**src/rtl/axi_wr_outst_fsm.sv**
```systemverilog
// Master-side AXI write FSM (AW/W/B) with up to MAX_OUTST bursts in flight.
// Optional protocol checks enabled by defining AXI_WR_PROTO_CHECK_EN.
module axi_wr_outst_fsm #(
    parameter int AW        = 32,
    parameter int DW        = 64,
    parameter int MAX_OUTST = 4,
    parameter int CW        = $clog2(MAX_OUTST + 1)
) (
    input  logic            axi_aclk,
    input  logic            rst,
    input  logic            awvalid_in,
    output logic            awready_out,
    input  logic [AW-1:0]   awaddr_in,
    input  logic [7:0]      awlen_in,
    input  logic [2:0]      awsize_in,
    input  logic [1:0]      awburst_in,
    output logic            axi_awvalid,
    output logic [AW-1:0]   axi_awaddr,
    output logic [7:0]      axi_awlen,
    output logic [2:0]      axi_awsize,
    output logic [1:0]      axi_awburst,
    input  logic            axi_awready,
    input  logic            wvalid_in,
    input  logic [DW-1:0]   wdata_in,
    input  logic [DW/8-1:0] wstrb_in,
    output logic            wready_out,
    output logic            axi_wvalid,
    output logic [DW-1:0]   axi_wdata,
    output logic [DW/8-1:0] axi_wstrb,
    output logic            axi_wlast,
    input  logic            axi_wready,
    input  logic            axi_bvalid,
    input  logic [1:0]      axi_bresp,
    output logic            axi_bready,
    output logic            bvalid_out,
    output logic [1:0]      bresp_out,
    input  logic            bready_in,
    output logic [CW-1:0]   outst_cnt,
    output logic [2:0]      proto_err
);

    localparam int PW = $clog2(MAX_OUTST) + 1;
    localparam logic [0:0] W_IDLE  = 1'b0;
    localparam logic [0:0] W_BURST = 1'b1;

    logic            axi_awvalid_q, axi_awvalid_d;
    logic [AW-1:0]   axi_awaddr_q, axi_awaddr_d;
    logic [7:0]      axi_awlen_q, axi_awlen_d;
    logic [2:0]      axi_awsize_q, axi_awsize_d;
    logic [1:0]      axi_awburst_q, axi_awburst_d;
    logic            axi_wvalid_q, axi_wvalid_d;
    logic [DW-1:0]   axi_wdata_q, axi_wdata_d;
    logic [DW/8-1:0] axi_wstrb_q, axi_wstrb_d;
    logic            axi_wlast_q, axi_wlast_d;
    logic            bvalid_out_q, bvalid_out_d;
    logic [1:0]      bresp_out_q, bresp_out_d;
    logic [CW-1:0]   outst_cnt_q, outst_cnt_d;
    logic [0:0]      w_state_q, w_state_d;
    logic [7:0]      beat_cnt_q, beat_cnt_d;
    logic [PW-1:0]   wr_ptr_q, wr_ptr_d;
    logic [PW-1:0]   rd_ptr_q, rd_ptr_d;
    logic [7:0]      len_mem_q [MAX_OUTST];
    logic [7:0]      len_mem_d [MAX_OUTST];

    logic aw_acc, w_acc, b_hs, cnt_dec, fifo_empty;
    logic [7:0] fifo_head;

    assign awready_out = (outst_cnt_q < CW'(MAX_OUTST))
                      && (!axi_awvalid_q || axi_awready);
    assign wready_out  = (w_state_q == W_BURST)
                      && (!axi_wvalid_q || axi_wready);
    assign axi_bready  = !bvalid_out_q || bready_in;

    assign aw_acc     = awvalid_in && awready_out;
    assign w_acc      = wvalid_in && wready_out;
    assign b_hs       = axi_bvalid && axi_bready;
    assign cnt_dec    = b_hs && (outst_cnt_q != '0);
    assign fifo_empty = (wr_ptr_q == rd_ptr_q);
    assign fifo_head  = len_mem_q[rd_ptr_q[PW-2:0]];

    always_comb begin
        axi_awvalid_d = axi_awvalid_q;
        axi_awaddr_d  = axi_awaddr_q;
        axi_awlen_d   = axi_awlen_q;
        axi_awsize_d  = axi_awsize_q;
        axi_awburst_d = axi_awburst_q;
        wr_ptr_d      = wr_ptr_q;
        len_mem_d     = len_mem_q;
        if (aw_acc) begin
            axi_awvalid_d = 1'b1;
            axi_awaddr_d  = awaddr_in;
            axi_awlen_d   = awlen_in;
            axi_awsize_d  = awsize_in;
            axi_awburst_d = awburst_in;
            len_mem_d[wr_ptr_q[PW-2:0]] = awlen_in;
            wr_ptr_d = wr_ptr_q + PW'(1);
        end else if (axi_awready) begin
            axi_awvalid_d = 1'b0;
        end
    end

    // A push into an empty FIFO starts the burst without waiting for the write.
    always_comb begin
        w_state_d  = w_state_q;
        beat_cnt_d = beat_cnt_q;
        rd_ptr_d   = rd_ptr_q;
        if (w_state_q == W_IDLE) begin
            if (!fifo_empty) begin
                w_state_d  = W_BURST;
                beat_cnt_d = fifo_head;
            end else if (aw_acc) begin
                w_state_d  = W_BURST;
                beat_cnt_d = awlen_in;
            end
        end else if (w_acc) begin
            beat_cnt_d = beat_cnt_q - 8'd1;
            if (beat_cnt_q == 8'd0) begin
                w_state_d = W_IDLE;
                rd_ptr_d  = rd_ptr_q + PW'(1);
            end
        end
    end

    always_comb begin
        axi_wvalid_d = axi_wvalid_q;
        axi_wdata_d  = axi_wdata_q;
        axi_wstrb_d  = axi_wstrb_q;
        axi_wlast_d  = axi_wlast_q;
        if (w_acc) begin
            axi_wvalid_d = 1'b1;
            axi_wdata_d  = wdata_in;
            axi_wstrb_d  = wstrb_in;
            axi_wlast_d  = (beat_cnt_q == 8'd0);
        end else if (axi_wready) begin
            axi_wvalid_d = 1'b0;
            axi_wlast_d  = 1'b0;
        end
    end

    always_comb begin
        bvalid_out_d = bvalid_out_q;
        bresp_out_d  = bresp_out_q;
        outst_cnt_d  = outst_cnt_q;
        if (b_hs) begin
            bvalid_out_d = 1'b1;
            bresp_out_d  = axi_bresp;
        end else if (bready_in) begin
            bvalid_out_d = 1'b0;
        end
        if (aw_acc && !cnt_dec)
            outst_cnt_d = outst_cnt_q + CW'(1);
        else if (!aw_acc && cnt_dec)
            outst_cnt_d = outst_cnt_q - CW'(1);
    end

    always_ff @(posedge axi_aclk) begin
        if (rst) begin
            axi_awvalid_q <= 1'b0;
            axi_awaddr_q  <= '0;
            axi_awlen_q   <= '0;
            axi_awsize_q  <= '0;
            axi_awburst_q <= '0;
            axi_wvalid_q  <= 1'b0;
            axi_wdata_q   <= '0;
            axi_wstrb_q   <= '0;
            axi_wlast_q   <= 1'b0;
            bvalid_out_q  <= 1'b0;
            bresp_out_q   <= '0;
            outst_cnt_q   <= '0;
            w_state_q     <= W_IDLE;
            beat_cnt_q    <= '0;
            wr_ptr_q      <= '0;
            rd_ptr_q      <= '0;
            for (int i = 0; i < MAX_OUTST; i++) len_mem_q[i] <= '0;
        end else begin
            axi_awvalid_q <= axi_awvalid_d;
            axi_awaddr_q  <= axi_awaddr_d;
            axi_awlen_q   <= axi_awlen_d;
            axi_awsize_q  <= axi_awsize_d;
            axi_awburst_q <= axi_awburst_d;
            axi_wvalid_q  <= axi_wvalid_d;
            axi_wdata_q   <= axi_wdata_d;
            axi_wstrb_q   <= axi_wstrb_d;
            axi_wlast_q   <= axi_wlast_d;
            bvalid_out_q  <= bvalid_out_d;
            bresp_out_q   <= bresp_out_d;
            outst_cnt_q   <= outst_cnt_d;
            w_state_q     <= w_state_d;
            beat_cnt_q    <= beat_cnt_d;
            wr_ptr_q      <= wr_ptr_d;
            rd_ptr_q      <= rd_ptr_d;
            len_mem_q     <= len_mem_d;
        end
    end

    assign axi_awvalid = axi_awvalid_q;
    assign axi_awaddr  = axi_awaddr_q;
    assign axi_awlen   = axi_awlen_q;
    assign axi_awsize  = axi_awsize_q;
    assign axi_awburst = axi_awburst_q;
    assign axi_wvalid  = axi_wvalid_q;
    assign axi_wdata   = axi_wdata_q;
    assign axi_wstrb   = axi_wstrb_q;
    assign axi_wlast   = axi_wlast_q;
    assign bvalid_out  = bvalid_out_q;
    assign bresp_out   = bresp_out_q;
    assign outst_cnt   = outst_cnt_q;

`ifdef AXI_WR_PROTO_CHECK_EN
    // wdone counts bursts whose last beat the slave took but whose B is pending.
    logic [CW-1:0] wdone_q, wdone_d;
    logic [2:0]    proto_err_q, proto_err_d;
    logic          wdone_inc, wdone_dec;

    assign wdone_inc = axi_wvalid_q && axi_wready && axi_wlast_q;
    assign wdone_dec = b_hs && (wdone_q != '0);

    always_comb begin
        wdone_d = wdone_q;
        if (wdone_inc && !wdone_dec)
            wdone_d = wdone_q + CW'(1);
        else if (!wdone_inc && wdone_dec)
            wdone_d = wdone_q - CW'(1);
        proto_err_d = proto_err_q | {
            b_hs && (outst_cnt_q != '0) && (wdone_q == '0),
            b_hs && (axi_bresp != 2'b00),
            axi_bvalid && (outst_cnt_q == '0)
        };
    end

    always_ff @(posedge axi_aclk) begin
        if (rst) begin
            wdone_q     <= '0;
            proto_err_q <= '0;
        end else begin
            wdone_q     <= wdone_d;
            proto_err_q <= proto_err_d;
        end
    end

    assign proto_err = proto_err_q;
`else
    assign proto_err = 3'b000;
`endif

endmodule
```
**config.mk**
```make
export PLATFORM = ihp-sg13g2
export DESIGN_NAME = axi_wr_outst_fsm
export DESIGN_NICKNAME = d
export VERILOG_FILES = /design/src/rtl/axi_wr_outst_fsm.sv
export SDC_FILE = /design/constraint.sdc
export NUM_CORES = 1
export LEC_CHECK = 0
export BUFFER_PORTS_ARGS = -buffer_cell sg13g2_buf_2
export CORE_ASPECT_RATIO = 0.75
export CORE_MARGIN = 20
export CORE_UTILIZATION = 40
export DETAILED_ROUTE_END_ITERATION = 10
export PLACE_DENSITY = 0.68
export REMOVE_ABC_BUFFERS = 1
export SETUP_SLACK_MARGIN = 0.1
export SLEW_MARGIN = 25
export SYNTH_ARGS = -nofsm -noshare
export SYNTH_HDL_FRONTEND = slang
export SYNTH_SLANG_ARGS = --single-unit
```
**constraint.sdc**
```tcl
create_clock -name axi_aclk -period 1.1 [get_ports axi_aclk]
set_clock_uncertainty 0.05 [all_clocks]
set_input_delay 0.165 -clock axi_aclk [delete_from_list [all_inputs] [get_ports axi_aclk]]
set_output_delay 0.165 -clock axi_aclk [all_outputs]
set_load 0.005 [all_outputs]
```
**ihp-sg13g2_excerpts/config.mk**
```make
# Some lines of ihp-sg13g2/config.mk
# The design's config.mk overrides what is set with ?=.
export DONT_USE_CELLS += \
sg13g2_lgcp_1 \
sg13g2_sighold \
sg13g2_slgcp_1 \
sg13g2_dfrbp_2
export IO_PLACER_V ?= Metal2
export IO_PLACER_H ?= Metal3
export MIN_ROUTING_LAYER    ?= Metal2
export MAX_ROUTING_LAYER    ?= Metal5
```
**ihp-sg13g2_excerpts/tech.lef**
```lef
# Some lines of ihp-sg13g2/lef/sg13g2_tech.lef
LAYER Metal2
  TYPE ROUTING ;
  DIRECTION VERTICAL ;
  PITCH 0.48 ;
  WIDTH 0.20 ;
END Metal2
LAYER Metal3
  TYPE ROUTING ;
  DIRECTION HORIZONTAL ;
  PITCH 0.42 ;
  WIDTH 0.20 ;
END Metal3
LAYER Metal4
  TYPE ROUTING ;
  DIRECTION VERTICAL ;
  PITCH 0.48 ;
  WIDTH 0.20 ;
END Metal4
LAYER Metal5
  TYPE ROUTING ;
  DIRECTION HORIZONTAL ;
  PITCH 0.42 ;
  WIDTH 0.20 ;
END Metal5
# Some lines of ihp-sg13g2/lef/sg13g2_stdcell.lef
SITE CoreSite
  CLASS CORE ;
  SIZE 0.48 BY 3.78 ;
END CoreSite
```
**ihp-sg13g2_excerpts/setRC.tcl**
```tcl
# Some lines of ihp-sg13g2/setRC.tcl
# Resistance in kohm and capacitance in pF, per um of wire. Final timing uses extracted values instead.
set_layer_rc -layer Metal2 -resistance 2.53519E-03 -capacitance 1.69121E-04
set_layer_rc -layer Metal3 -resistance 1.54329E-03 -capacitance 1.82832E-04
set_layer_rc -layer Metal4 -resistance 6.31424E-04 -capacitance 1.66454E-04
set_layer_rc -layer Metal5 -resistance 6.84051E-04 -capacitance 8.57431E-05
set_wire_rc -signal -resistance 2.07259E-03 -capacitance 1.73072E-04
set_wire_rc -clock -resistance 2.48603E-03 -capacitance 1.44812E-04
```
**ihp-sg13g2_excerpts/cells.lib**
```liberty
/* Parts of the Liberty data used for synthesis and timing (excerpt, values as in the source).
   Cells: for some kinds of gate, the type with the most total area after synthesis. Some cells of
   the worst setup path after layout are included. Delay tables are given for some arcs of that
   path. Where several tables fit an arc's edges, the slowest sets its delay; tables that set no
   delay on this path are left out. The other tables are samples, cut to their first index points.
   Other cells, attributes and tables are omitted. */
/* ihp-sg13g2/lib/sg13g2_stdcell_typ_1p20V_25C.lib */
library (sg13g2_stdcell_typ_1p20V_25C) {
  delay_model : table_lookup;
  capacitive_load_unit (1,pf);
  leakage_power_unit : "1pW";
  time_unit : "1ns";
  voltage_unit : "1V";
  nom_temperature : 25;
  nom_voltage : 1.2;
  operating_conditions (sg13g2_stdcell_typ_1p20V_25C) {
    process : 1;
    temperature : 25;
    voltage : 1.2;
  }
  lu_table_template (TIMING_DELAY_7x7ds1) {
    variable_1 : input_net_transition;
    variable_2 : total_output_net_capacitance;
  }
  power_lut_template (passive_POWER_7x1ds1) {
    variable_1 : input_transition_time;
  }
  cell (sg13g2_a21oi_1) {
    area : 9.072;
    cell_leakage_power : 114.477;
    pin (Y) {
      direction : "output";
      function : "!((A1*A2)+B1)";
      max_capacitance : 0.3;
    }
    pin (A1) {
      direction : "input";
      capacitance : 0.00301392;
    }
    pin (A2) {
      direction : "input";
      capacitance : 0.00304949;
    }
    pin (B1) {
      direction : "input";
      capacitance : 0.00287829;
    }
  }
  cell (sg13g2_a221oi_1) {
    area : 14.5152;
    pin (Y) {
      direction : "output";
      function : "!((A1*A2)+(B1*B2)+C1)";
      max_capacitance : 0.3;
      timing () {
        related_pin : "A1";
        timing_sense : negative_unate;
        timing_type : combinational;
        when : "(A2 * B1 * !B2 * !C1)";
        cell_rise (TIMING_DELAY_7x7ds1) {
          index_1 ("0.0186, 0.0966, 0.174, 0.3294, 0.6408, 1.263, 2.5074");
          index_2 ("0.001, 0.0234, 0.039, 0.0648, 0.108, 0.18, 0.3");
          values ( \
            "0.10679, 0.30735, 0.444921, 0.671691, 1.05128, 1.68375, 2.7378", \
            "0.135137, 0.3378, 0.475713, 0.703604, 1.08316, 1.71695, 2.77014", \
            "0.154811, 0.360753, 0.498959, 0.72667, 1.1073, 1.73988, 2.79421", \
            "0.183059, 0.401952, 0.541986, 0.770378, 1.15091, 1.784, 2.83895", \
            "0.219355, 0.471195, 0.61993, 0.854234, 1.2376, 1.87153, 2.92674", \
            "0.256057, 0.574737, 0.74316, 0.998888, 1.39894, 2.04265, 3.09675", \
            "0.29415, 0.717137, 0.92849, 1.22462, 1.67253, 2.3567, 3.43885" \
          );
        }
      }
    }
    pin (A1) {
      direction : "input";
      capacitance : 0.00296655;
    }
    pin (A2) {
      direction : "input";
      capacitance : 0.00300247;
    }
    pin (B1) {
      direction : "input";
      capacitance : 0.00292453;
    }
    pin (B2) {
      direction : "input";
      capacitance : 0.00302059;
    }
    pin (C1) {
      direction : "input";
      capacitance : 0.0028559;
    }
  }
  cell (sg13g2_dfrbpq_1) {
    area : 48.9888;
    cell_leakage_power : 510.516;
    pin (Q) {
      direction : "output";
      function : "IQ";
      max_capacitance : 0.3;
      timing () {
        related_pin : "CLK";
        timing_sense : non_unate;
        timing_type : rising_edge;
        cell_rise (TIMING_DELAY_7x7ds1) {
          index_1 ("0.0186, 0.0966, 0.174, 0.3294, 0.6408, 1.263, 2.5074");
          index_2 ("0.001, 0.0234, 0.039, 0.0648, 0.108, 0.18, 0.3");
          values ( \
            "0.156312, 0.221556, 0.264872, 0.336742, 0.456284, 0.655461, 0.98727", \
            "0.193883, 0.259702, 0.303134, 0.374646, 0.494267, 0.693571, 1.02603", \
            "0.219552, 0.28525, 0.328671, 0.400172, 0.519756, 0.718981, 1.05283", \
            "0.258003, 0.323679, 0.367198, 0.438686, 0.558207, 0.75734, 1.0894", \
            "0.313349, 0.378983, 0.422406, 0.494019, 0.613563, 0.812697, 1.14462", \
            "0.389671, 0.455303, 0.498808, 0.570266, 0.689911, 0.889149, 1.22102", \
            "0.492522, 0.55849, 0.601935, 0.673454, 0.793027, 0.992345, 1.32417" \
          );
        }
      }
    }
    pin (CLK) {
      direction : "input";
      capacitance : 0.00276968;
      internal_power () {
        rise_power (passive_POWER_7x1ds1) {
          index_1 ("0.0186, 0.0966");
          values ( \
            "0.0110468, 0.0106605" \
          );
        }
      }
    }
    pin (D) {
      direction : "input";
      capacitance : 0.00141962;
    }
    pin (RESET_B) {
      direction : "input";
      capacitance : 0.00508666;
    }
    ff (IQ,IQN) {
      clear : "RESET_B'";
      clocked_on : "CLK";
      next_state : "D";
    }
  }
  cell (sg13g2_nand2_1) {
    area : 7.2576;
    cell_leakage_power : 81.2456;
    pin (Y) {
      direction : "output";
      function : "!(A*B)";
      max_capacitance : 0.3;
    }
    pin (A) {
      direction : "input";
      capacitance : 0.00288593;
    }
    pin (B) {
      direction : "input";
      capacitance : 0.00297812;
    }
  }
}
```
==> Cells and area after synthesis, for the excerpt's cell types <==
{ "synth_cell_usage": {"columns": ["cell_type", "count", "total_area_um2"], "rows": [
  ["dfrbpq_1", 173, 8475.1],
  ["nand2_1", 307, 2228.1],
  ["a21oi_1", 171, 1551.3],
  ["a221oi_1", 6, 87.1],
  ["types not in the excerpt (25)", 179, 1906.9],
  ["total", 836, 14248.4]
]} }

==> Cell delays on the worst setup path of the routed design <==
Loads are pin plus wire capacitance. Wire resistance can move a delay away from a plain table lookup.
{ "layout_path_start": {"path_kind": "register to register", "launch_clock_arrival_ns": 0.3686} }
{ "layout_arcs": {"columns": ["cell_type", "pins", "edge_in_out", "wire_delay_in_ns", "input_slew_ns", "fanout", "output_load_pF", "arc_delay_ns"], "rows": [
  ["dfrbpq_1", "CLK to Q", "rise to rise", 0.0000, 0.0291, 2, 0.0137, 0.1983],
  ["xnor2_1", "A to Y", "rise to rise", 0.0002, 0.0642, 2, 0.0118, 0.1353],
  ["nand3_1", "A to Y", "rise to fall", 0.0001, 0.1247, 2, 0.0091, 0.1312],
  ["buf_2", "A to X", "fall to fall", 0.0001, 0.1090, 7, 0.0357, 0.1485],
  ["a221oi_1", "A1 to Y", "fall to rise", 0.0008, 0.0682, 1, 0.0077, 0.1853],
  ["a21o_1", "B1 to X", "rise to rise", 0.0001, 0.1620, 1, 0.0075, 0.1250],
  ["a21oi_2", "A2 to Y", "rise to fall", 0.0000, 0.0459, 1, 0.0048, 0.0589]
]} }
{ "layout_capture": {"arrival_time_ns": 1.3524, "t_required_ns": 1.2935, "slack_ns": -0.0589} }

==> results.cfg <==
[outcome]
outcome = complete, but fails checks
violations = max-fanout violations, negative setup slack

[cts]
cts-root-buf = buf_8
htreeDepth = 5
cts_buffer_depth = 3
numCtsBuffers = 49
numClockSinks = 173
clk_latency_ns = 0.37
clkTransAtPathRegs_ns = 0.03
cts_tree = built

[flow_run]
cap_violations = 0

[place]
pre_cts_slack_ns = -0.0987
io_buffers = 255
place_inst = 1342
hpwlAfterDp_um = 27700
place_congestion = 0.556

[die]
num_io_pins = 259
coreArea_um2 = 34500
core.rowCount = 42
initial_utilization = 0.413
die_x_um = 258
die_h_um = 203
die_area_um2 = 52500
n_tap_cell = 0

[synth]
yosys-top-cells-area = dfrbpq_1 (59%), nand2_1 (16%), a21oi_1 (11%)
syn_area_um2 = 14200
seq_area_frac_synth = 0.595
yosys.cell_types.count = 29
syn_area_per_cell_um2 = 17.0
synth_cells = 836
synth_top_area_share = 0.595
ys_seq_elements = 173
yosys.area.top_type = dfrbpq_1
ys_warn_count = 1

[layout]
final_util = 0.753
num-nets-final = 1698
mostFrequentLayoutCells = buf_2 (293), nand2_2 (199), tiehi (173)
antenna_cells = 0
instances_no_fill = 1582
final_common_cell = buf_2
areaGrowthSynthToFinish_pct = 82.4
drive_above_1_share = 0.497

[grt]
first_global_vias = 8395
antenna_found_initial = 0
grt_max_degree = 17
grt-ovfl-total = 0
track_usage = 0.0993
grt_pass1_wl_um = 60300

[critical_path]
crit_required_ns = 1.29
r2r_slack_ns = -0.06
worst-path-buf-inv = 1
cp_top_family = compound AO/OA/AOI/OAI gates
cp-start-kind = register
cp_slowest_cell = dfrbpq_1
critPathMaxStageDelay_ns = 0.20
critPathArrivalTime_ns = 1.35
worstSetupPathType = reg2reg
end_kind = register
crit_fanout = 7
cp_cell_sequence = xnor2_1 > nand3_1 > buf_2 > a221oi_1 > a21o_1 > a21oi_2

[power]
power_leakage_nw = 817
powerDensity_nw_per_um2 = 728
ir_drop_mv = 28.5

[routing]
routed-wl-metal4_um = 1480
via_per_inst = 5.31
ant_nets = 0
drc = 0
drt_iter0_drc = 426
wl_metal2_um = 26500
routed_wl_um = 44900
vias = 8398
avgRoutedWirePerCell_um = 28.4
route.metal3.wl_um = 16900
firstDrtPassIters = 5

[sta]
finalCritPeriodShare = 1.05
grt_setup_unrepaired = yes
drv_fanout = 1
slew_violations = 0
setup_slack_ns = -0.0589
setup_viol = 28
max_freq_ghz = 0.863
tightest_slew_ns = 0.286
hold_viol = 0
holdWs_ns = 0.0484
period_minus_slack_ns = 1.16
relSlewSlack = 0.886

[min_path]
hold_class = in2reg
[stage by stage]
step	TNS, ns	power [mW]	area, um2
after CTS	-0.165	18.3	24300
after floorplan	-89.81	10.0	15000
after detailed placement	-4.02	11.2	19100
after global routing	-4.02	19.5	26000
final	-0.617	18.9	26000
after global placement	-1.56	11.1	19100
[state kept, by name, indices dropped and copies added (netlist names)]
signal	count
rd_ptr_q	3
axi_awvalid	1
wr_ptr_q	3
bvalid_out	1
axi_wstrb	8
axi_awburst	2
axi_wdata	64
axi_awlen	8
len_mem_q	32
w_state_q	1
bresp_out	2
axi_wlast	1
axi_awaddr	32
axi_awsize	3
beat_cnt_q	8
outst_cnt	3
axi_wvalid	1
[tightest hold or removal path: cells and delay by family]
family,cells,cell delay (ns)
AO/OA/AOI/OAI,1,0.08
buffers and inverters,2,0.12
AND/OR/NAND/NOR,2,0.07
[logic make-up after synthesis]
logic type,after synthesis,synth area share
other cells,2,0.00102
mux,8,0.0214
flops,173,0.595
compound gates,191,0.127
xor+xnor,9,0.00917
buf+inv,77,0.0427
simple gates,376,0.204
[per-layer routing]
layer   vias up  part of all wire  track usage
Metal4        5             0.033      0.00230
Metal1     4234                 -            -
Metal3      216              0.38        0.143
Metal2     3943              0.59        0.265
Metal5        -           0.00076            0
[area by class of cell]
| type | count | area (um2) |
|---|---|---|
| tie | 176 | 1280 |
| fill | 1355 | 8530 |
| sequential | 173 | 8480 |
| clock inverter | 13 | 70.8 |
| multi-input combinational | 584 | 6720 |
| inverter | 9 | 50.8 |
| clock buffer | 49 | 1500 |
| timing repair buffer | 578 | 7890 |
[cells in the mapped netlist]
library cell  count
nand2_1         307
dfrbpq_1        173
a21oi_1         171
buf_1            48
buf_2            18
nand3_1          17
and2_1           11
nor2_1           11
a21o_1           10
inv_1             9
mux4_1            8
xnor2_1           8
a221oi_1          6
nand4_1           5
nor3_1            5
nor3_2            5
and3_1            3
nand2b_1          3
o21ai_1           3
and4_1            2
buf_8             2
nand3b_1          2
nor2b_1           2
nor4_1            2
a22oi_1           1
or2_1             1
tiehi             1
tielo             1
xor2_1            1
[final timing paths]
kind,from,cells past startpoint,to
max,wr_ptr_q[0]$_SDFFE_PP0P_,6,beat_cnt_q[5]$_SDFFE_PP0P_
min,axi_wready,5,axi_wlast$_SDFFE_PP0P_
max reg2reg,wr_ptr_q[0]$_SDFFE_PP0P_,6,beat_cnt_q[5]$_SDFFE_PP0P_
min reg2reg,axi_wdata[26]$_SDFFE_PP0P_,2,axi_wdata[26]$_SDFFE_PP0P_
[timing repair]
item                       CTS  global route
pin swaps                  120           184
gates resized for setup    235           245
hold buffers               120             0
setup buffers               28            30
setup endpoints to repair  165           176
hold endpoints to repair   152             0
[report_power, final]
| part | total [mW] | switching [mW] | internal [mW] |
|---|---|---|---|
| sequential | 9.23 | 0.177 | 9.05 |
| clock | 6.54 | 2.18 | 4.35 |
| combinational | 3.15 | 1.39 | 1.76 |
(Power assumes the default switching activity.)
